The PDK used here is IHP SG13G2 with a modified .lib file: the timing, capacitance and power values were changed, while the .lef, .gds and wire RC files are unchanged. All results below are for the modified .lib, and differ from what the original PDK gives.

### src/rtl/fetch_pkg.sv
// Shared types for the instruction fetch queue: widths, fetch FSM states, queue entry.
package fetch_pkg;

  localparam int XLEN    = 64;
  localparam int INSTR_W = 32;

  typedef enum logic [1:0] {
    ST_IDLE,
    ST_WAIT,
    ST_DROP
  } fetch_state_e;

  typedef struct packed {
    logic [XLEN-1:0]    pc;
    logic [INSTR_W-1:0] instruction;
  } fetch_entry_t;

  function automatic logic [XLEN-1:0] word_align(input logic [XLEN-1:0] addr);
    return {addr[XLEN-1:2], 2'b00};
  endfunction

endpackage

### src/rtl/fetch_fifo.sv
// DEPTH-entry synchronous FIFO of {pc, instruction} entries with clear.
module fetch_fifo
  import fetch_pkg::*;
#(
  parameter int DEPTH = 4
) (
  input  logic                         clk_i,
  input  logic                         rst_i,
  input  logic                         clear_i,
  input  logic                         push_i,
  input  fetch_entry_t                 push_data_i,
  input  logic                         pop_i,
  output fetch_entry_t                 head_o,
  output logic [$clog2(DEPTH+1)-1:0]   count_o,
  output logic                         empty_o
);

  localparam int PTR_W = $clog2(DEPTH);
  localparam int CNT_W = $clog2(DEPTH+1);

  logic [PTR_W-1:0] wptr_q, rptr_q;
  logic [CNT_W-1:0] count_q;
  logic             full;
  fetch_entry_t     mem_q [DEPTH];

  assign full    = (count_q == CNT_W'(DEPTH));
  assign empty_o = (count_q == '0);
  assign count_o = count_q;
  assign head_o  = mem_q[rptr_q];

  // Pointers wrap naturally because DEPTH is a power of two
  always_ff @(posedge clk_i) begin
    if (rst_i || clear_i) begin
      wptr_q  <= '0;
      rptr_q  <= '0;
      count_q <= '0;
    end else begin
      if (push_i) wptr_q <= wptr_q + PTR_W'(1);
      if (pop_i)  rptr_q <= rptr_q + PTR_W'(1);
      if (push_i && !pop_i)      count_q <= count_q + CNT_W'(1);
      else if (!push_i && pop_i) count_q <= count_q - CNT_W'(1);
    end
  end

  always_ff @(posedge clk_i) begin
    if (push_i && !clear_i) mem_q[wptr_q] <= push_data_i;
  end

  always_ff @(posedge clk_i) begin
    if (!rst_i && !clear_i) begin
      assert (!(push_i && full && !pop_i));
    end
  end

endmodule

### src/rtl/instr_fetch_queue.sv
// Fetch engine with one outstanding imem request and a credit-gated fetch queue.
// Define FETCHQ_BYPASS_EN to forward a response straight to the output when the queue is empty.
module instr_fetch_queue
  import fetch_pkg::*;
#(
  parameter int              DEPTH    = 4,
  parameter logic [XLEN-1:0] RESET_PC = 64'h0
) (
  input  logic                       clk,
  input  logic                       reset,
  output logic                       imem_req,
  output logic [XLEN-1:0]            imem_addr,
  input  logic                       imem_gnt,
  input  logic                       imem_rvalid,
  input  logic [INSTR_W-1:0]         imem_rdata,
  output logic                       out_valid,
  input  logic                       out_ready,
  output logic [XLEN-1:0]            out_pc,
  output logic [INSTR_W-1:0]         out_instruction,
  input  logic                       redirect_valid,
  input  logic [XLEN-1:0]            redirect_pc,
  output logic [$clog2(DEPTH+1)-1:0] count
);

  localparam int CNT_W = $clog2(DEPTH+1);

  fetch_state_e    state_q, state_d;
  logic [XLEN-1:0] fetch_pc_q, fetch_pc_d;
  logic [XLEN-1:0] tag_pc_q, tag_pc_d;

  fetch_entry_t    push_entry, fifo_head;
  logic [CNT_W-1:0] fifo_count, count_after_pop;
  logic            fifo_empty, fifo_push, fifo_pop;
  logic            rsp_keep, bypass, head_valid;

  assign push_entry = '{pc: tag_pc_q, instruction: imem_rdata};

  fetch_fifo #(.DEPTH(DEPTH)) u_fifo (
    .clk_i       (clk),
    .rst_i       (reset),
    .clear_i     (redirect_valid),
    .push_i      (fifo_push),
    .push_data_i (push_entry),
    .pop_i       (fifo_pop),
    .head_o      (fifo_head),
    .count_o     (fifo_count),
    .empty_o     (fifo_empty)
  );

  assign rsp_keep = (state_q == ST_WAIT) && imem_rvalid && !redirect_valid;

`ifdef FETCHQ_BYPASS_EN
  assign bypass = rsp_keep && fifo_empty && out_ready && !reset;
`else
  assign bypass = 1'b0;
`endif

  assign fifo_push  = rsp_keep && !bypass;
  assign head_valid = !fifo_empty && !redirect_valid && !reset;
  assign fifo_pop   = head_valid && out_ready;

  assign out_valid       = head_valid || bypass;
  assign out_pc          = bypass ? tag_pc_q   : fifo_head.pc;
  assign out_instruction = bypass ? imem_rdata : fifo_head.instruction;
  assign count           = fifo_count;

  // A request needs a free slot for its response, counting a pop in this cycle
  assign count_after_pop = fifo_count - CNT_W'(fifo_pop);
  assign imem_req  = !reset && (state_q == ST_IDLE) && !redirect_valid &&
                     (count_after_pop < CNT_W'(DEPTH));
  assign imem_addr = fetch_pc_q;

  always_comb begin
    state_d    = state_q;
    fetch_pc_d = fetch_pc_q;
    tag_pc_d   = tag_pc_q;
    case (state_q)
      ST_IDLE: begin
        if (imem_req && imem_gnt) begin
          state_d    = ST_WAIT;
          tag_pc_d   = fetch_pc_q;
          fetch_pc_d = fetch_pc_q + 64'd4;
        end
      end
      ST_WAIT: begin
        if (imem_rvalid)         state_d = ST_IDLE;
        else if (redirect_valid) state_d = ST_DROP;
      end
      ST_DROP: begin
        if (imem_rvalid) state_d = ST_IDLE;
      end
      default: state_d = ST_IDLE;
    endcase
    if (redirect_valid) fetch_pc_d = word_align(redirect_pc);
  end

  always_ff @(posedge clk) begin
    if (reset) begin
      state_q    <= ST_IDLE;
      fetch_pc_q <= word_align(RESET_PC);
    end else begin
      state_q    <= state_d;
      fetch_pc_q <= fetch_pc_d;
    end
  end

  always_ff @(posedge clk) begin
    tag_pc_q <= tag_pc_d;
  end

endmodule

### config.mk
export PLATFORM = ihp-sg13g2
export DESIGN_NAME = instr_fetch_queue
export DESIGN_NICKNAME = d
export VERILOG_FILES = /design/src/rtl/fetch_pkg.sv /design/src/rtl/fetch_fifo.sv /design/src/rtl/instr_fetch_queue.sv
export SDC_FILE = /design/constraint.sdc
export NUM_CORES = 1
export LEC_CHECK = 0
export ABC_CLOCK_PERIOD_IN_PS = 2400
export BUFFER_PORTS_ARGS = -buffer_cell sg13g2_buf_4
export CAP_MARGIN = 20
export CORE_AREA = 20 20 315 318
export DETAILED_ROUTE_END_ITERATION = 8
export DIE_AREA = 0 0 335 338
export LIB_FILES = /design/modified/sg13g2_stdcell_typ_1p20V_25C.lib
export MAX_ROUTING_LAYER = Metal4
export PLACE_DENSITY = 0.79
export SLEW_MARGIN = 20
export SYNTH_ARGS = -nofsm -noshare
export SYNTH_HDL_FRONTEND = slang
export SYNTH_SLANG_ARGS = --single-unit
### constraint.sdc
create_clock -name clk -period 2.4 [get_ports clk]
set_input_delay 0.6 -clock clk [delete_from_list [all_inputs] [get_ports clk]]
set_output_delay 0.6 -clock clk [all_outputs]
set_load 0.1 [all_outputs]
### ihp-sg13g2_excerpts/config.mk
# From ihp-sg13g2/config.mk (excerpt)
# A value set with ?= is a default, which the design's own settings replace.
export DONT_USE_CELLS += \
sg13g2_lgcp_1 \
sg13g2_sighold \
sg13g2_slgcp_1 \
sg13g2_dfrbp_2
export IO_PLACER_V ?= Metal2
export IO_PLACER_H ?= Metal3
export CORE_MARGIN ?= 17.5
export PLACE_DENSITY ?= 0.65
export MIN_ROUTING_LAYER    ?= Metal2
export MAX_ROUTING_LAYER    ?= Metal5
### ihp-sg13g2_excerpts/tech.lef
# From ihp-sg13g2/lef/sg13g2_tech.lef (excerpt)
LAYER Metal1
  TYPE ROUTING ;
  DIRECTION HORIZONTAL ;
  PITCH 0.42 ;
  WIDTH 0.16 ;
END Metal1
LAYER Metal2
  TYPE ROUTING ;
  DIRECTION VERTICAL ;
  PITCH 0.48 ;
  WIDTH 0.20 ;
END Metal2
LAYER Metal3
  TYPE ROUTING ;
  DIRECTION HORIZONTAL ;
  PITCH 0.42 ;
  WIDTH 0.20 ;
END Metal3
LAYER Metal4
  TYPE ROUTING ;
  DIRECTION VERTICAL ;
  PITCH 0.48 ;
  WIDTH 0.20 ;
END Metal4
LAYER Metal5
  TYPE ROUTING ;
  DIRECTION HORIZONTAL ;
  PITCH 0.42 ;
  WIDTH 0.20 ;
END Metal5
# From ihp-sg13g2/lef/sg13g2_stdcell.lef (excerpt)
SITE CoreSite
  CLASS CORE ;
  SIZE 0.48 BY 3.78 ;
END CoreSite
### ihp-sg13g2_excerpts/setRC.tcl
# From ihp-sg13g2/setRC.tcl (excerpt)
# kohm/um and pF/um, for estimates until the routed wires are extracted.
set_layer_rc -layer Metal2 -resistance 2.53519E-03 -capacitance 1.69121E-04
set_layer_rc -layer Metal3 -resistance 1.54329E-03 -capacitance 1.82832E-04
set_layer_rc -layer Metal4 -resistance 6.31424E-04 -capacitance 1.66454E-04
set_layer_rc -layer Metal5 -resistance 6.84051E-04 -capacitance 8.57431E-05
set_wire_rc -signal -resistance 2.07259E-03 -capacitance 1.73072E-04
set_wire_rc -clock -resistance 2.48603E-03 -capacitance 1.44812E-04
### ihp-sg13g2_excerpts/modified/cells.lib
/* modified .lib: these are not the original PDK's values */
/* Excerpt of the modified library that the flow read. It holds, for a selection of cell families,
   the type with the most instances after synthesis of run 1. It also covers part of the worst setup
   path after layout of run 1. Delay tables are given for some arcs of that path, cut to the rows
   and columns near its slews and loads. Where several tables fit an arc's edges, the slowest sets
   its delay; tables that set no delay on this path are left out. The other tables are samples, cut
   to their first index points. Other cells, attributes and tables are omitted. */
/* /design/modified/sg13g2_stdcell_typ_1p20V_25C.lib (modified) */
library (sg13g2_stdcell_typ_1p20V_25C) {
  delay_model : table_lookup;
  capacitive_load_unit (1,pf);
  leakage_power_unit : "1pW";
  time_unit : "1ns";
  voltage_unit : "1V";
  input_threshold_pct_fall : 50;
  input_threshold_pct_rise : 50;
  nom_voltage : 1.2;
  output_threshold_pct_fall : 50;
  output_threshold_pct_rise : 50;
  slew_lower_threshold_pct_fall : 20;
  slew_lower_threshold_pct_rise : 20;
  slew_upper_threshold_pct_fall : 80;
  slew_upper_threshold_pct_rise : 80;
  power_lut_template (POWER_7x7ds1) {
    variable_1 : input_transition_time;
    variable_2 : total_output_net_capacitance;
  }
  lu_table_template (TIMING_DELAY_7x7ds1) {
    variable_1 : input_net_transition;
    variable_2 : total_output_net_capacitance;
  }
  power_lut_template (passive_POWER_7x1ds1) {
    variable_1 : input_transition_time;
  }
  cell (sg13g2_a21oi_1) {
    area : 9.072;
    cell_leakage_power : 78.9891;
    pin (Y) {
      direction : "output";
      function : "!((A1*A2)+B1)";
      max_capacitance : 0.3;
      timing () {
        related_pin : "A1";
        timing_sense : negative_unate;
        timing_type : combinational;
        cell_rise (TIMING_DELAY_7x7ds1) {
          index_1 ("0.0186, 0.0966, 0.174");
          index_2 ("0.001, 0.0234");
          values ( \
            "0.0647361, 0.24661", \
            "0.100254, 0.291404", \
            "0.119697, 0.329064" \
          );
        }
      }
    }
    pin (A1) {
      direction : "input";
      capacitance : 0.0029235;
    }
    pin (A2) {
      direction : "input";
      capacitance : 0.00295801;
    }
    pin (B1) {
      direction : "input";
      capacitance : 0.00279194;
    }
  }
  cell (sg13g2_and2_1) {
    area : 9.072;
    cell_leakage_power : 99.0792;
    pin (X) {
      direction : "output";
      function : "(A*B)";
      max_capacitance : 0.3;
      timing () {
        related_pin : "A";
        timing_sense : positive_unate;
        timing_type : combinational;
        cell_rise (TIMING_DELAY_7x7ds1) {
          index_1 ("0.0186, 0.0966");
          index_2 ("0.001, 0.0234, 0.039");
          values ( \
            "0.0722643, 0.147239, 0.194876", \
            "0.107351, 0.183387, 0.23094" \
          );
        }
      }
    }
    pin (A) {
      direction : "input";
      capacitance : 0.00190692;
    }
    pin (B) {
      direction : "input";
      capacitance : 0.00190209;
    }
  }
  cell (sg13g2_buf_1) {
    area : 7.2576;
    cell_leakage_power : 72.8092;
    pin (X) {
      direction : "output";
      function : "A";
      max_capacitance : 0.3;
      timing () {
        related_pin : "A";
        timing_sense : positive_unate;
        timing_type : combinational;
        cell_fall (TIMING_DELAY_7x7ds1) {
          index_1 ("0.0966, 0.174, 0.3294, 0.6408");
          index_2 ("0.001, 0.0234, 0.039");
          values ( \
            "0.0769332, 0.127922, 0.159377", \
            "0.0948789, 0.147118, 0.17867", \
            "0.119453, 0.17513, 0.206597", \
            "0.151803, 0.213545, 0.245043" \
          );
        }
      }
      internal_power () {
        related_pin : "A";
        rise_power (POWER_7x7ds1) {
          index_1 ("0.0186, 0.0966, 0.174");
          index_2 ("0.001, 0.0234");
          values ( \
            "0.00548584, 0.00587944", \
            "0.00522533, 0.00554795", \
            "0.0052618, 0.00549847" \
          );
        }
      }
    }
    pin (A) {
      direction : "input";
      capacitance : 0.00230866;
    }
  }
  cell (sg13g2_dfrbpq_1) {
    area : 48.9888;
    cell_leakage_power : 255.258;
    pin (Q) {
      direction : "output";
      function : "IQ";
      max_capacitance : 0.3;
      timing () {
        related_pin : "CLK";
        timing_sense : non_unate;
        timing_type : rising_edge;
        cell_rise (TIMING_DELAY_7x7ds1) {
          index_1 ("0.0186, 0.0966");
          index_2 ("0.0234, 0.039, 0.0648");
          values ( \
            "0.1994, 0.238385, 0.303068", \
            "0.233732, 0.272821, 0.337181" \
          );
        }
      }
    }
    pin (CLK) {
      direction : "input";
      capacitance : 0.00213265;
      internal_power () {
        rise_power (passive_POWER_7x1ds1) {
          index_1 ("0.0186, 0.0966");
          values ( \
            "0.0102735, 0.00991427" \
          );
        }
      }
    }
    pin (D) {
      direction : "input";
      capacitance : 0.00109311;
    }
    pin (RESET_B) {
      direction : "input";
      capacitance : 0.00391673;
    }
    ff (IQ,IQN) {
      clear : "RESET_B'";
      clocked_on : "CLK";
      next_state : "D";
    }
  }
  cell (sg13g2_inv_1) {
    area : 5.4432;
    cell_leakage_power : 32.7617;
    pin (Y) {
      direction : "output";
      function : "!(A)";
      max_capacitance : 0.3;
      timing () {
        related_pin : "A";
        timing_sense : negative_unate;
        timing_type : combinational;
        cell_rise (TIMING_DELAY_7x7ds1) {
          index_1 ("0.0186, 0.0966, 0.174");
          index_2 ("0.001, 0.0234, 0.039");
          values ( \
            "0.0341374, 0.140929, 0.212707", \
            "0.0661234, 0.211449, 0.286088", \
            "0.0821024, 0.26731, 0.350653" \
          );
        }
      }
    }
    pin (A) {
      direction : "input";
      capacitance : 0.00278143;
    }
  }
  cell (sg13g2_mux2_1) {
    area : 18.144;
    cell_leakage_power : 167.511;
    pin (X) {
      direction : "output";
      function : "(!S*A0)+(S*A1)";
      max_capacitance : 0.3;
      timing () {
        related_pin : "A0";
        timing_sense : positive_unate;
        timing_type : combinational;
        cell_rise (TIMING_DELAY_7x7ds1) {
          index_1 ("0.0186, 0.0966");
          index_2 ("0.001, 0.0234");
          values ( \
            "0.118199, 0.223855", \
            "0.171331, 0.277485" \
          );
        }
      }
      internal_power () {
        related_pin : "S";
        rise_power (POWER_7x7ds1) {
          index_1 ("0.0186, 0.0966");
          index_2 ("0.001, 0.0234");
          values ( \
            "0.00853216, 0.00888993", \
            "0.0084463, 0.00878593" \
          );
        }
      }
    }
    pin (A0) {
      direction : "input";
      capacitance : 0.00236347;
    }
    pin (A1) {
      direction : "input";
      capacitance : 0.00245192;
    }
    pin (S) {
      direction : "input";
      capacitance : 0.00429276;
    }
  }
  cell (sg13g2_nand2_1) {
    area : 7.2576;
    cell_leakage_power : 47.1224;
    pin (Y) {
      direction : "output";
      function : "!(A*B)";
      max_capacitance : 0.3;
    }
    pin (A) {
      direction : "input";
      capacitance : 0.00300137;
    }
    pin (B) {
      direction : "input";
      capacitance : 0.00309724;
    }
  }
  cell (sg13g2_nand3_1) {
    area : 9.072;
    pin (Y) {
      direction : "output";
      function : "!(A*B*C)";
      max_capacitance : 0.3;
      timing () {
        related_pin : "A";
        timing_sense : negative_unate;
        timing_type : combinational;
        cell_fall (TIMING_DELAY_7x7ds1) {
          index_1 ("0.3294, 0.6408, 1.263");
          index_2 ("0.001, 0.0234, 0.039");
          values ( \
            "0.165463, 0.476147, 0.63667", \
            "0.215497, 0.614584, 0.806711", \
            "0.287098, 0.813827, 1.05926" \
          );
        }
      }
    }
    pin (A) {
      direction : "input";
      capacitance : 0.00299496;
    }
    pin (B) {
      direction : "input";
      capacitance : 0.00312987;
    }
    pin (C) {
      direction : "input";
      capacitance : 0.00309834;
    }
  }
  cell (sg13g2_nor2_1) {
    area : 7.2576;
    cell_leakage_power : 54.7295;
    pin (Y) {
      direction : "output";
      function : "!(A+B)";
      max_capacitance : 0.3;
    }
    pin (A) {
      direction : "input";
      capacitance : 0.0026758;
    }
    pin (B) {
      direction : "input";
      capacitance : 0.00256877;
    }
  }
  cell (sg13g2_nor4_1) {
    area : 10.8864;
    pin (Y) {
      direction : "output";
      function : "!(A+B+C+D)";
      max_capacitance : 0.3;
      timing () {
        related_pin : "D";
        timing_sense : negative_unate;
        timing_type : combinational;
        cell_rise (TIMING_DELAY_7x7ds1) {
          index_1 ("0.0966, 0.174");
          index_2 ("0.001, 0.0234");
          values ( \
            "0.161801, 0.61881", \
            "0.193906, 0.664613" \
          );
        }
      }
    }
    pin (A) {
      direction : "input";
      capacitance : 0.00262834;
    }
    pin (B) {
      direction : "input";
      capacitance : 0.00264264;
    }
    pin (C) {
      direction : "input";
      capacitance : 0.00261565;
    }
    pin (D) {
      direction : "input";
      capacitance : 0.00249268;
    }
  }
  cell (sg13g2_o21ai_1) {
    area : 9.072;
    cell_leakage_power : 48.1232;
    pin (Y) {
      direction : "output";
      function : "!((A1+A2)*B1)";
      max_capacitance : 0.3;
      timing () {
        related_pin : "A2";
        timing_sense : negative_unate;
        timing_type : combinational;
        cell_fall (TIMING_DELAY_7x7ds1) {
          index_1 ("0.0966, 0.174, 0.3294");
          index_2 ("0.001, 0.0234");
          values ( \
            "0.0694478, 0.187303", \
            "0.0835511, 0.219394", \
            "0.100235, 0.271072" \
          );
        }
      }
    }
    pin (A1) {
      direction : "input";
      capacitance : 0.00364127;
    }
    pin (A2) {
      direction : "input";
      capacitance : 0.00360785;
    }
    pin (B1) {
      direction : "input";
      capacitance : 0.0034664;
    }
  }
  cell (sg13g2_or2_1) {
    area : 9.072;
    cell_leakage_power : 86.1713;
    pin (X) {
      direction : "output";
      function : "(A+B)";
      max_capacitance : 0.3;
      timing () {
        related_pin : "A";
        timing_sense : positive_unate;
        timing_type : combinational;
        cell_rise (TIMING_DELAY_7x7ds1) {
          index_1 ("0.0186, 0.0966");
          index_2 ("0.001, 0.0234, 0.039");
          values ( \
            "0.0698947, 0.151703, 0.20556", \
            "0.115978, 0.198435, 0.252357" \
          );
        }
      }
    }
    pin (A) {
      direction : "input";
      capacitance : 0.00239469;
    }
    pin (B) {
      direction : "input";
      capacitance : 0.00222821;
    }
  }
  cell (sg13g2_tiehi) {
    area : 7.2576;
    cell_leakage_power : 44.7109;
    pin (L_HI) {
      direction : "output";
      function : "1";
    }
  }
  cell (sg13g2_xnor2_1) {
    area : 14.5152;
    pin (Y) {
      direction : "output";
      function : "!(A^B)";
      max_capacitance : 0.3;
      timing () {
        related_pin : "B";
        timing_sense : positive_unate;
        timing_type : combinational;
        when : "A";
        cell_rise (TIMING_DELAY_7x7ds1) {
          index_1 ("0.174, 0.3294, 0.6408");
          index_2 ("0.001, 0.0234, 0.039");
          values ( \
            "0.194686, 0.305446, 0.374907", \
            "0.242933, 0.357688, 0.426814", \
            "0.310123, 0.435598, 0.505019" \
          );
        }
      }
    }
    pin (A) {
      direction : "input";
      capacitance : 0.00511583;
    }
    pin (B) {
      direction : "input";
      capacitance : 0.00463036;
    }
  }
  cell (sg13g2_xor2_1) {
    area : 14.5152;
    cell_leakage_power : 129.372;
    pin (X) {
      direction : "output";
      function : "(A^B)";
      max_capacitance : 0.3;
    }
    pin (A) {
      direction : "input";
      capacitance : 0.0052282;
    }
    pin (B) {
      direction : "input";
      capacitance : 0.00467341;
    }
  }
}
The following results are with the modified .lib, not the original.
-- Use of the excerpt's cells after synthesis of run 1
- instances and area (cell ; count ; area of all instances (µm²)):
    dfrbpq_1 ; 511 ; 25033.3
    mux2_1 ; 437 ; 7928.9
    buf_1 ; 206 ; 1495.1
    nand2_1 ; 72 ; 522.5
    o21ai_1 ; 59 ; 535.2
    a21oi_1 ; 41 ; 372.0
    nor2_1 ; 35 ; 254.0
    nand3_1 ; 32 ; 290.3
    xor2_1 ; 22 ; 319.3
    or2_1 ; 20 ; 181.4
    inv_1 ; 18 ; 98.0
    xnor2_1 ; 15 ; 217.7
    nor4_1 ; 11 ; 119.8
    and2_1 ; 11 ; 99.8
    tiehi ; 1 ; 7.3
    types not in the excerpt (20) ; 272 ; 5585.3
    all cells ; 1763 ; 43059.9

-- Slew, load and delay along the final worst setup path of run 1
Loads are pin plus wire capacitance. Wire resistance can move a delay away from a plain table lookup.
- path kind: reg2reg
- clock arrival at the launching flip-flop: 0.2742 ns
- arcs (cell ; arc ; edges ; wire delay to the input (ns) ; slew at the input (ns) ; fanout ; output load (pF) ; arc delay (ns) ; output arrival (ns)):
    dfrbpq_1 ; CLK -> Q ; rise -> rise ; 0.0000 ; 0.0198 ; 7 ; 0.0574 ; 0.2842 ; 0.5584
    nand4_1 ; C -> Y ; rise -> fall ; 0.0005 ; 0.2129 ; 1 ; 0.0060 ; 0.2643 ; 0.8232
    buf_1 ; A -> X ; fall -> fall ; 0.0001 ; 0.1836 ; 7 ; 0.0310 ; 0.1638 ; 0.9871
    nor4_1 ; B -> Y ; fall -> rise ; 0.0006 ; 0.0927 ; 2 ; 0.0127 ; 0.4637 ; 1.4514
    nand3_1 ; A -> Y ; rise -> fall ; 0.0002 ; 0.4545 ; 1 ; 0.0057 ; 0.2582 ; 1.7098
    buf_1 ; A -> X ; fall -> fall ; 0.0001 ; 0.2035 ; 6 ; 0.0369 ; 0.1790 ; 1.8889
    nor4_1 ; D -> Y ; fall -> rise ; 0.0012 ; 0.1089 ; 1 ; 0.0059 ; 0.2667 ; 2.1568
    xnor2_1 ; B -> Y ; rise -> rise ; 0.0000 ; 0.3049 ; 1 ; 0.0049 ; 0.2550 ; 2.4119
    o21ai_1 ; A2 -> Y ; rise -> fall ; 0.0000 ; 0.1812 ; 1 ; 0.0013 ; 0.0862 ; 2.4982
- data arrival time: 2.4982 ns
- data required time: 2.5715 ns
- setup slack: 0.0734 ns

The following results are with the modified .lib, not the original.
==> impl_metrics.toml, run 1 <==
[power_and_ir_drop]
total_power_w = 0.0221
power.ir.vdd_worst_uv = 5350
power_per_cell_area_mw_per_mm2 = 406
p_leak_nw = 1770

[clocking]
clock_latency_ns = 0.28
worst_setup_hold_path_clk_slew_ns = 0.02
cts_root_cell = "sg13g2_buf_16"
tritoncts.num_buffers = 81
cts_htree_levels = 4
worst_case_clock_buffer_depth = 3
cts.sinks = 511
clock_tree_from_tritoncts = "built"

[routing]
drt-wirelength-per-cell_um = 33.5
drc = 0
drt_pass1_iterations = 5
detail_route.wirelength_um = 86900
vias_per_cell = 5.92
drtAntennaViolNets = 0
initialDrtViolationCount = 823
via_count = 15400

[worst_setup_path]
critical_path_cell_with_the_highest_stage_delay = "sg13g2_nor4_1"
cp_max_fo = 7
cpPeakStageDelay_ns = 0.46
critPathCapture = "imem_addr[63]"
worst-r2r-setup-slack_ns = 0.07
worst-endpoint-arrival_ns = 2.50
worstPathCellList = "nand4_1, buf_1, nor4_1, nand3_1, buf_1, nor4_1, xnor2_1, o21ai_1"
cp_data_required_time_ns = 2.57
startpoint = "imem_addr[51]"
worst_setup_end_kind = "flop"
worstSetupStartpointType = "flop"
path_class = "reg -> reg"
timing.rr.start = "imem_addr[51]"
reg2reg_to = "imem_addr[63]"
reg2regPathDepth = 8

[status]
status = "complete, but fails checks"
failed_checks = "fanout limit"

[floorplan]
core_region_area_sq_mm = 0.0869
taps = 0
fp.dieH_um = 338
placement_rows = 78
num_ports = 267
design.die.area_sq_mm = 0.113
initial_cell_density_of_the_core = 0.496
floorplan_die_width_um = 335

[synthesis]
synth_register_bits = 511
mappedNetlistArea_sq_mm = 0.0431
post_synth_inst_count = 1763
avgSynthCellArea_sq_um = 24.4
yosys_warnings = 1
synth_cell_types = 35
synthDominantCellAreaShare = 0.581
synth.top_cells.by_area = "sg13g2_dfrbpq_1 (58%), sg13g2_mux2_1 (18%), sg13g2_mux4_1 (8.3%), sg13g2_buf_1 (3.5%), sg13g2_o21ai_1 (1.2%)"
synth_sequential_area_ratio = 0.581
synth_top_cell_by_area = "sg13g2_dfrbpq_1"

[sta]
worst_slack_ns = 0.0734
max_fanout_violation_count = 1
max-slew-margin-rel = 0.792
final.min_clock_period_ns = 2.33
clock.fmax_mhz = 430
finalHoldWorstSlack_ns = 0.292
post-route-period-util = 0.969
setup_viols_final = 0
worst_margin_pin_slew_ns = 0.523
clock_skew_ns = 0.00764
slew_viol_final = 0
finalHoldViolations = 0

[flow_run]
maxCapViolCount = 0

[hold_path]
class_of_the_tightest_hold_or_removal_check = "reg -> reg"

[layout]
area.growth.synth_to_final_pct = 26.6
final.fill_count = 3953
post_route_cells_drive_above_1_share = 0.170
nets = 2700
antenna-diode-count = 0
post-route-cell-area_sq_mm = 0.0545
finalCoreUtilization = 0.627

[place]
gp_congestion = 0.688
placement.setup.worst_slack_ns = -0.188
io_buffer_count = 260
dpl_cell_area_sq_mm = 0.0507
dpl.hpwl_um = 67400

[grt]
globalRouteTotalUtil = 0.137
globalRouteOverflowTotal = 0
global_route_wire_length_before_repair_um = 129000
number_of_global_route_vias_before_repair = 16700
grt_max_degree = 17
antenna_found_initial = 0
-- registers in the layout (all words and copies together) (netlist names), named ones only --
name / flops
tag_pc_q: 62
imem_addr: 62
state_q: 2
u_fifo.count_o: 3
u_fifo.mem_q: 376
u_fifo.rptr_q: 2
u_fifo.wptr_q: 2
-- how the worst min path moves through the flow --
stage	cells past startpoint	from	slack, ns	endpoint
CTS	2	u_fifo.mem_q[3][78]	0.30	u_fifo.mem_q[3][78]
detailed placement	2	u_fifo.mem_q[3][78]	0.29	u_fifo.mem_q[3][78]
finish	2	u_fifo.mem_q[3][78]	0.29	u_fifo.mem_q[3][78]
global placement	2	u_fifo.mem_q[3][78]	0.28	u_fifo.mem_q[3][78]
global route	2	u_fifo.mem_q[3][78]	0.31	u_fifo.mem_q[3][78]
floorplan	2	u_fifo.mem_q[3][78]	0.27	u_fifo.mem_q[3][78]
-- cell families (layout without fill, tap and decap cells) --
kind of cell,Yosys count,count (layout),synth area share
compound gates,144,144,0.0328
xor+xnor,37,37,0.0125
buf+inv,260,581,0.0464
flops,511,511,0.581
mux,531,531,0.267
other cells,2,515,0.000337
simple gates,278,278,0.0593
-- cells in the mapped netlist, drive strengths merged --
cell type and instances:
xor2 22, nor2b 22, tiehi 1, a221oi 3, or4 3, dfrbpq 511, nor4 17, buf 242
and4 7, a22oi 34, mux2 437, a21oi 42, nor2 36, nand2b 5, mux4 94, nand3 32
inv 18, and3 7, tielo 1, a21o 6, nor3 26, nand2 72, or3 6, and2 11
o21ai 59, or2 20, nand4 13, nand3b 1, xnor2 15
-- metrics by stage --
stage	TNS, ns	instances
after floorplan	0	2276
after global placement	-0.186	2508
after detailed placement	-4.85	2510
after CTS	0	2592
after global routing	-0.214	2597
final	0	2597
-- critical path: cells and delay by family, from the launching register on --
kind | cells | cell delay, ns
AND/OR/NAND/NOR | 4 | 1.25
AO/OA/AOI/OAI | 1 | 0.09
buffers and inverters | 2 | 0.34
flip-flops | 1 | 0.28
XOR/XNOR | 1 | 0.26
-- layer usage --
metal	track usage	wire, um	share of wire
Metal2	0.247	46500	0.54
Metal3	0.157	38200	0.44
Metal4	0.00213	2180	0.025
Metal5	-	0	0
-- repair_timing --
action / CTS / global route
hold buffers: 0 / 0
setup endpoints to repair: 5 / 24
setup buffers: 0 / 5
pin swaps: 0 / 7
gates resized for setup: 2 / 9
-- report_power, final --
group          switching [W]  internal (W)
logic                0.00216       0.00111
registers           0.000318        0.0115
clock network        0.00231       0.00471
-- cell type report --
type                    count  area (sq um)  share of cell area
clock buffers              82          3680              0.0675
tie cells                 515          3740              0.0686
repair buffers            481          5870               0.108
inverters                  18          98.0             0.00180
flip-flops and latches    511         25000               0.459
multi-input cells         990         16100               0.295
-- layout by cell type (no fill, tap or decap), types with 11 or more instances in the layout --
master and count:
sg13g2_xnor2_1 15, sg13g2_a21oi_1 40, sg13g2_mux2_1 437, sg13g2_nand4_1 13
sg13g2_xor2_1 22, sg13g2_nor3_1 26, sg13g2_nor4_2 12, sg13g2_and2_1 11
sg13g2_mux4_1 94, sg13g2_nand2_1 70, sg13g2_buf_2 43, sg13g2_nor2b_1 22
sg13g2_buf_16 81, sg13g2_buf_1 140, sg13g2_buf_8 14, sg13g2_buf_4 285
sg13g2_inv_1 18, sg13g2_a22oi_1 34, sg13g2_o21ai_1 59, sg13g2_nand3_1 32
sg13g2_tiehi 511, sg13g2_dfrbpq_1 510, sg13g2_nor2_1 34, sg13g2_or2_1 20
Note: power is estimated with default switching activity, not from simulation.
==> inputs of run 2 (changes only) <==
--- a/config.mk
+++ b/config.mk
@@ -5,15 +5,16 @@
 export SDC_FILE = /design/constraint.sdc
 export NUM_CORES = 1
 export LEC_CHECK = 0
-export ABC_CLOCK_PERIOD_IN_PS = 2400
 export BUFFER_PORTS_ARGS = -buffer_cell sg13g2_buf_4
 export CAP_MARGIN = 20
+export CELL_PAD_IN_SITES_DETAIL_PLACEMENT = 1
+export CELL_PAD_IN_SITES_GLOBAL_PLACEMENT = 1
 export CORE_AREA = 20 20 315 318
 export DETAILED_ROUTE_END_ITERATION = 8
 export DIE_AREA = 0 0 335 338
 export LIB_FILES = /design/modified/sg13g2_stdcell_typ_1p20V_25C.lib
 export MAX_ROUTING_LAYER = Metal4
-export PLACE_DENSITY = 0.79
+export PLACE_DENSITY = 0.9
 export SLEW_MARGIN = 20
 export SYNTH_ARGS = -nofsm -noshare
 export SYNTH_HDL_FRONTEND = slang
The following results are with the modified .lib, not the original.
==> run 2 against run 1 <==
Net effect:
- the flow still finishes with violations (fanout limit)
- cell area shrank 0.23%
- utilization shrank 0.14 points
- global-route usage grew 1.7 points
- flip-flop and latch count is the same
- first-iteration DRC count grew 2.1%
- clock-buffer cell count is the same
- sequential power is essentially flat
- critical path depth shrank 3
- power grew 0.38%
- routed wire length grew 12%
- critical endpoint is now out_pc[42]
==> impl_metrics.toml, run 2 (synthesis gave the netlist of run 1 again) <==
[status]
status = "complete, but fails checks"
failed_checks = "fanout limit"

[layout]
nets = 2703
area.growth.synth_to_final_pct = 26.3
largest_register = "u_fifo.mem_q"
largest_register_ffs = 376
antenna-diode-count = 0
final_cell_count_no_fill = 2600
post_route_cells_drive_above_1_share = 0.166
leading_cell_types_in_the_layout_fill_and_taps_excluded = "sg13g2_dfrbpq_1 (511), sg13g2_tiehi (511), sg13g2_mux2_1 (437)"

[routing]
via_count = 15800
drt-wirelength-per-cell_um = 37.5
initialDrtViolationCount = 840
metal3RoutedLength_um = 40200
drt_pass1_iterations = 5
detail_route.wirelength_um = 97400
drtAntennaViolNets = 0
vias_per_cell = 6.09
drc = 0
metal2_length_um = 55200
dr_wl_metal4_um = 2020

[clocking]
worst_case_clock_buffer_depth = 3
cts.sinks = 511
cts.hold.buffers_added = 0
clock_latency_ns = 0.29
clock_tree_from_tritoncts = "built"
worst_setup_hold_path_clk_slew_ns = 0.02
cts_htree_levels = 4
tritoncts.num_buffers = 81
cts_root_cell = "sg13g2_buf_16"

[worst_setup_path]
critical_path_cell_with_the_highest_stage_delay = "sg13g2_mux4_1"
crit_family = "buffers and inverters"
critPathCapture = "out_pc[42]"
cp_max_fo = 8
cp.buffers_inverters = 4
worstSetupStartpointType = "flop"
reg2regPathDepth = 7
cpPeakStageDelay_ns = 0.48
worstPathCellList = "buf_8, buf_2, buf_1, mux4_1, buf_4"
cp_data_required_time_ns = 1.80
worst-endpoint-arrival_ns = 1.61
timing.rr.start = "imem_addr[29]"
path_depth = 5
reg2reg_to = "imem_addr[43]"
worst_setup_end_kind = "primary output"
path_class = "reg -> out"
worst-r2r-setup-slack_ns = 0.20

[floorplan]
initial_cell_density_of_the_core = 0.496
floorplan_die_width_um = 335
placement_rows = 78
core_region_area_sq_mm = 0.0869
num_ports = 267
fp.dieH_um = 338
design.die.area_sq_mm = 0.113
taps = 0

[sta]
slew_viol_final = 0
final.min_clock_period_ns = 2.21
max-slew-margin-rel = 0.766
post-route-period-util = 0.919
clock.fmax_mhz = 453
max_fanout_violation_count = 1
worst_slack_ns = 0.194
setup_viols_final = 0
worst_margin_pin_slew_ns = 0.588
finalHoldViolations = 0
clock_skew_ns = 0.0121

[flow_run]
maxCapViolCount = 0

[grt]
globalRouteOverflowTotal = 0
grt_max_degree = 17
globalRouteTotalUtil = 0.154
number_of_global_route_vias_before_repair = 17400
antenna_found_initial = 0
global_route_wire_length_before_repair_um = 144000

[place]
placement.setup.worst_slack_ns = -0.00928
dpl.hpwl_um = 74100
numPlacedInstances = 2509
gp_congestion = 0.675
io_buffer_count = 260

[power_and_ir_drop]
total_power_w = 0.0222
power.ir.vdd_worst_uv = 6570
power_per_cell_area_mw_per_mm2 = 408
p_leak_nw = 1570

[hold_path]
class_of_the_tightest_hold_or_removal_check = "reg -> reg"
## run 2: cell count changes in the layout (fill, tap and decap cells not counted), sizes merged
cell  change
buf       +3
## run 2: per-layer routing
metal   vias to the layer above  GRT usage  part of all wire
Metal4                        0    0.00156             0.021
Metal3                      270      0.163              0.41
Metal1                     7931          -                 -
Metal2                     7637      0.295              0.57
Metal5                        -          -                 0
## run 2: worst min-delay path by stage
stage / start / endpoint / slack, ns / depth (start not counted)
2_1_floorplan: u_fifo.mem_q[3][78] / u_fifo.mem_q[3][78] / 0.27 / 2
3_3_place_gp: u_fifo.mem_q[3][78] / u_fifo.mem_q[3][78] / 0.28 / 2
3_5_place_dp: u_fifo.mem_q[3][78] / u_fifo.mem_q[3][78] / 0.31 / 2
4_1_cts: u_fifo.mem_q[3][78] / u_fifo.mem_q[3][78] / 0.33 / 2
5_1_grt: u_fifo.mem_q[0][41] / u_fifo.mem_q[0][41] / 0.35 / 1
6_report: u_fifo.mem_q[3][78] / u_fifo.mem_q[3][78] / 0.32 / 2
## run 2: layout make-up
class | instances | area, sq um
Inverter | 18 | 98.0
Multi-Input combinational cell | 990 | 16000
Timing Repair Buffer | 484 | 5820
Sequential cell | 511 | 25000
Fill cell | 4851 | 32500
Tie cell | 515 | 3740
Clock buffer | 82 | 3680
## run 2: what timing repair did
item                       CTS  global route
setup buffers                0             9
gates resized for setup      1             3
setup endpoints to repair    1            25
pin swaps                    2            10
## run 2: tightest hold or removal path, cell delays in order (launching register included)
cell             delay (ns)
sg13g2_dfrbpq_1        0.17
sg13g2_nand2_1         0.06
sg13g2_o21ai_1         0.06
## run 2: metrics by stage
step	cell area [sq um]	TNS [ns]	hold WS [ns]	util
after CTS	54300	0	0.327	0.625
after global routing	54400	-0.0262	0.351	0.626
after detailed placement	50600	-0.0167	0.313	0.583
final	54400	0	0.325	0.626
after global placement	50600	0	0.284	0.583
after floorplan	46800	0	0.266	-
## run 2: report_power, final
group	internal, W	switching [W]
registers	0.0115	0.000340
clock network	0.00471	0.00235
logic	0.00111	0.00218
==> inputs of run 3 (changes only) <==
--- a/config.mk
+++ b/config.mk
@@ -12,9 +12,11 @@
 export CORE_AREA = 20 20 315 318
 export DETAILED_ROUTE_END_ITERATION = 8
 export DIE_AREA = 0 0 335 338
+export GPL_TIMING_DRIVEN = 0
 export LIB_FILES = /design/modified/sg13g2_stdcell_typ_1p20V_25C.lib
 export MAX_ROUTING_LAYER = Metal4
 export PLACE_DENSITY = 0.9
+export REMOVE_ABC_BUFFERS = 1
 export SLEW_MARGIN = 20
 export SYNTH_ARGS = -nofsm -noshare
 export SYNTH_HDL_FRONTEND = slang
The following results are with the modified .lib, not the original.
==> run 3 against run 2 <==
Net effect:
- the run still ends with fanout limit unresolved
- critical path type is now in -> reg
- combinational power about the same
- utilization grew 0.48 points
- routed wire length is 3.3% higher
- largest power group unchanged
- maximum frequency is 7.6% lower
==> impl_metrics.toml, run 3 (synthesis gave the netlist of run 1 again) <==
[worst_setup_path]
cpPeakStageDelay_ns = 0.29
worst-endpoint-arrival_ns = 2.55
worst_setup_end_kind = "flop"
path_class = "in -> reg"
timing.rr.start = "imem_addr[2]"
worst_path_most_repeated_cell = "sg13g2_buf_4"
critical_path_cell_with_the_highest_stage_delay = "sg13g2_nor4_2"
worstPathCellList = "buf_4, buf_4, buf_4, buf_4, nor4_2, buf_2, buf_1, a21oi_1, buf_2, a21o_1, a221oi_1, nor2_1"
worst-r2r-setup-slack_ns = 0.09
cp_data_required_time_ns = 2.56
worstSetupStartpointType = "input port"
reg2regPathDepth = 10
cp_max_fo = 8
reg2reg_to = "imem_addr[32]"

[sta]
post-route-period-util = 0.995
slew_viol_final = 0
clock_skew_ns = 0.00724
final.min_clock_period_ns = 2.39
clock.fmax_mhz = 419
max_fanout_violation_count = 1
max-slew-margin-rel = 0.783
setup_viols_final = 0
worst_margin_pin_slew_ns = 0.543
finalHoldWorstSlack_ns = 0.325
finalHoldViolations = 0

[status]
failed_checks = "fanout limit"
status = "complete, but fails checks"

[layout]
nets = 2702
layout_commonest_cell = "sg13g2_tiehi"
area.growth.synth_to_final_pct = 27.3
antenna-diode-count = 0
finalCoreUtilization = 0.631
post_route_cells_drive_above_1_share = 0.193
final_cell_count_no_fill = 2599
leading_cell_types_in_the_layout_fill_and_taps_excluded = "sg13g2_tiehi (511), sg13g2_dfrbpq_1 (510), sg13g2_mux2_1 (437)"
largest_register = "u_fifo.mem_q"
largest_register_ffs = 376

[clocking]
cts.sinks = 511
cts_htree_levels = 4
cts_root_cell = "sg13g2_buf_16"
worst_setup_hold_path_clk_slew_ns = 0.02
worst_case_clock_buffer_depth = 3
cts.hold.buffers_added = 0
clock_tree_from_tritoncts = "built"
tritoncts.num_buffers = 81
clock_latency_ns = 0.28

[place]
io_buffer_count = 260
dpl.hpwl_um = 74500
numPlacedInstances = 2458
gp_congestion = 0.677

[power_and_ir_drop]
power.ir.vdd_worst_uv = 6840
p_leak_nw = 1560
power_per_cell_area_mw_per_mm2 = 405
total_power_w = 0.0222

[routing]
drc = 0
drt_pass1_iterations = 4
drt-wirelength-per-cell_um = 38.7
detail_route.wirelength_um = 101000
drtAntennaViolNets = 0
initialDrtViolationCount = 729
vias_per_cell = 6.05
via_count = 15700

[floorplan]
floorplan_die_width_um = 335
fp.dieH_um = 338
placement_rows = 78
initial_cell_density_of_the_core = 0.496
num_ports = 267
core_region_area_sq_mm = 0.0869
design.die.area_sq_mm = 0.113
taps = 0

[grt]
globalRouteOverflowTotal = 0
antenna_found_initial = 0
globalRouteTotalUtil = 0.159
global_route_wire_length_before_repair_um = 148000
grt_max_degree = 17
number_of_global_route_vias_before_repair = 17400

[hold_path]
class_of_the_tightest_hold_or_removal_check = "reg -> reg"
min_to = "u_fifo.mem_q[3][78]"
min_from = "u_fifo.mem_q[3][78]"
holdPathStages = 2

[flow_run]
maxCapViolCount = 0
[run 3: power by group]
group | internal (W) | total [W] | switching (W)
combinational | 0.00112 | 0.00328 | 0.00217
sequential | 0.0115 | 0.0118 | 0.000327
clock | 0.00471 | 0.00708 | 0.00237
total | 0.0173 | 0.0222 | 0.00486
[run 3: timing repair]
action	in CTS	in global routing
pin swaps	26	20
endpoints found under the setup margin	586	332
setup buffers	43	20
resized for setup	131	67
gates cloned	0	0
[run 3: cell type report]
| type | instances | area, sq um |
|---|---|---|
| clock buffer | 82 | 3680 |
| sequential | 511 | 25000 |
| tie | 515 | 3740 |
| inverter | 18 | 99.8 |
| fill | 4818 | 32100 |
| timing repair buffer | 483 | 6090 |
| multi-input combinational | 990 | 16200 |
[run 3: layer usage]
metal / track usage / vias to the layer above / wire length (um)
Metal5: - / - / 0
Metal4: 0.00198 / 0 / 2090
Metal2: 0.293 / 7485 / 55100
Metal3: 0.178 / 298 / 43400
Metal1: - / 7949 / -
[run 3: worst max-delay path by stage]
stage                   startpoint             endpoint  slack (ns)  cells after the start
global route          imem_addr[2]        imem_addr[32]       -0.06                     10
floorplan           redirect_valid   u_fifo.mem_q[0][0]       -6.17                      4
finish                       reset        imem_addr[14]        0.01                     12
CTS                   imem_addr[5]        imem_addr[51]       0.003                     10
detailed placement  redirect_valid  u_fifo.mem_q[0][83]       -1.95                     13
global placement    redirect_valid  u_fifo.mem_q[0][14]      -14.16                      5
[run 3: metrics by stage]
stage	worst slack [ns]	area, sq um	TNS, ns
3_3_place_gp	-14.16	48700	-5194.34
2_1_floorplan	-6.17	44900	-2268.69
5_1_grt	-0.0609	54800	-0.694
6_report	0.0115	54800	0
4_1_cts	0.00322	54300	0
3_5_place_dp	-1.95	49800	-680.65
[run 3: worst max-delay path, delay by kind of cell]
kind	cells	cell delay, ns
buffers and inverters	7	0.87
AND/OR/NAND/NOR	2	0.40
AO/OA/AOI/OAI	3	0.68
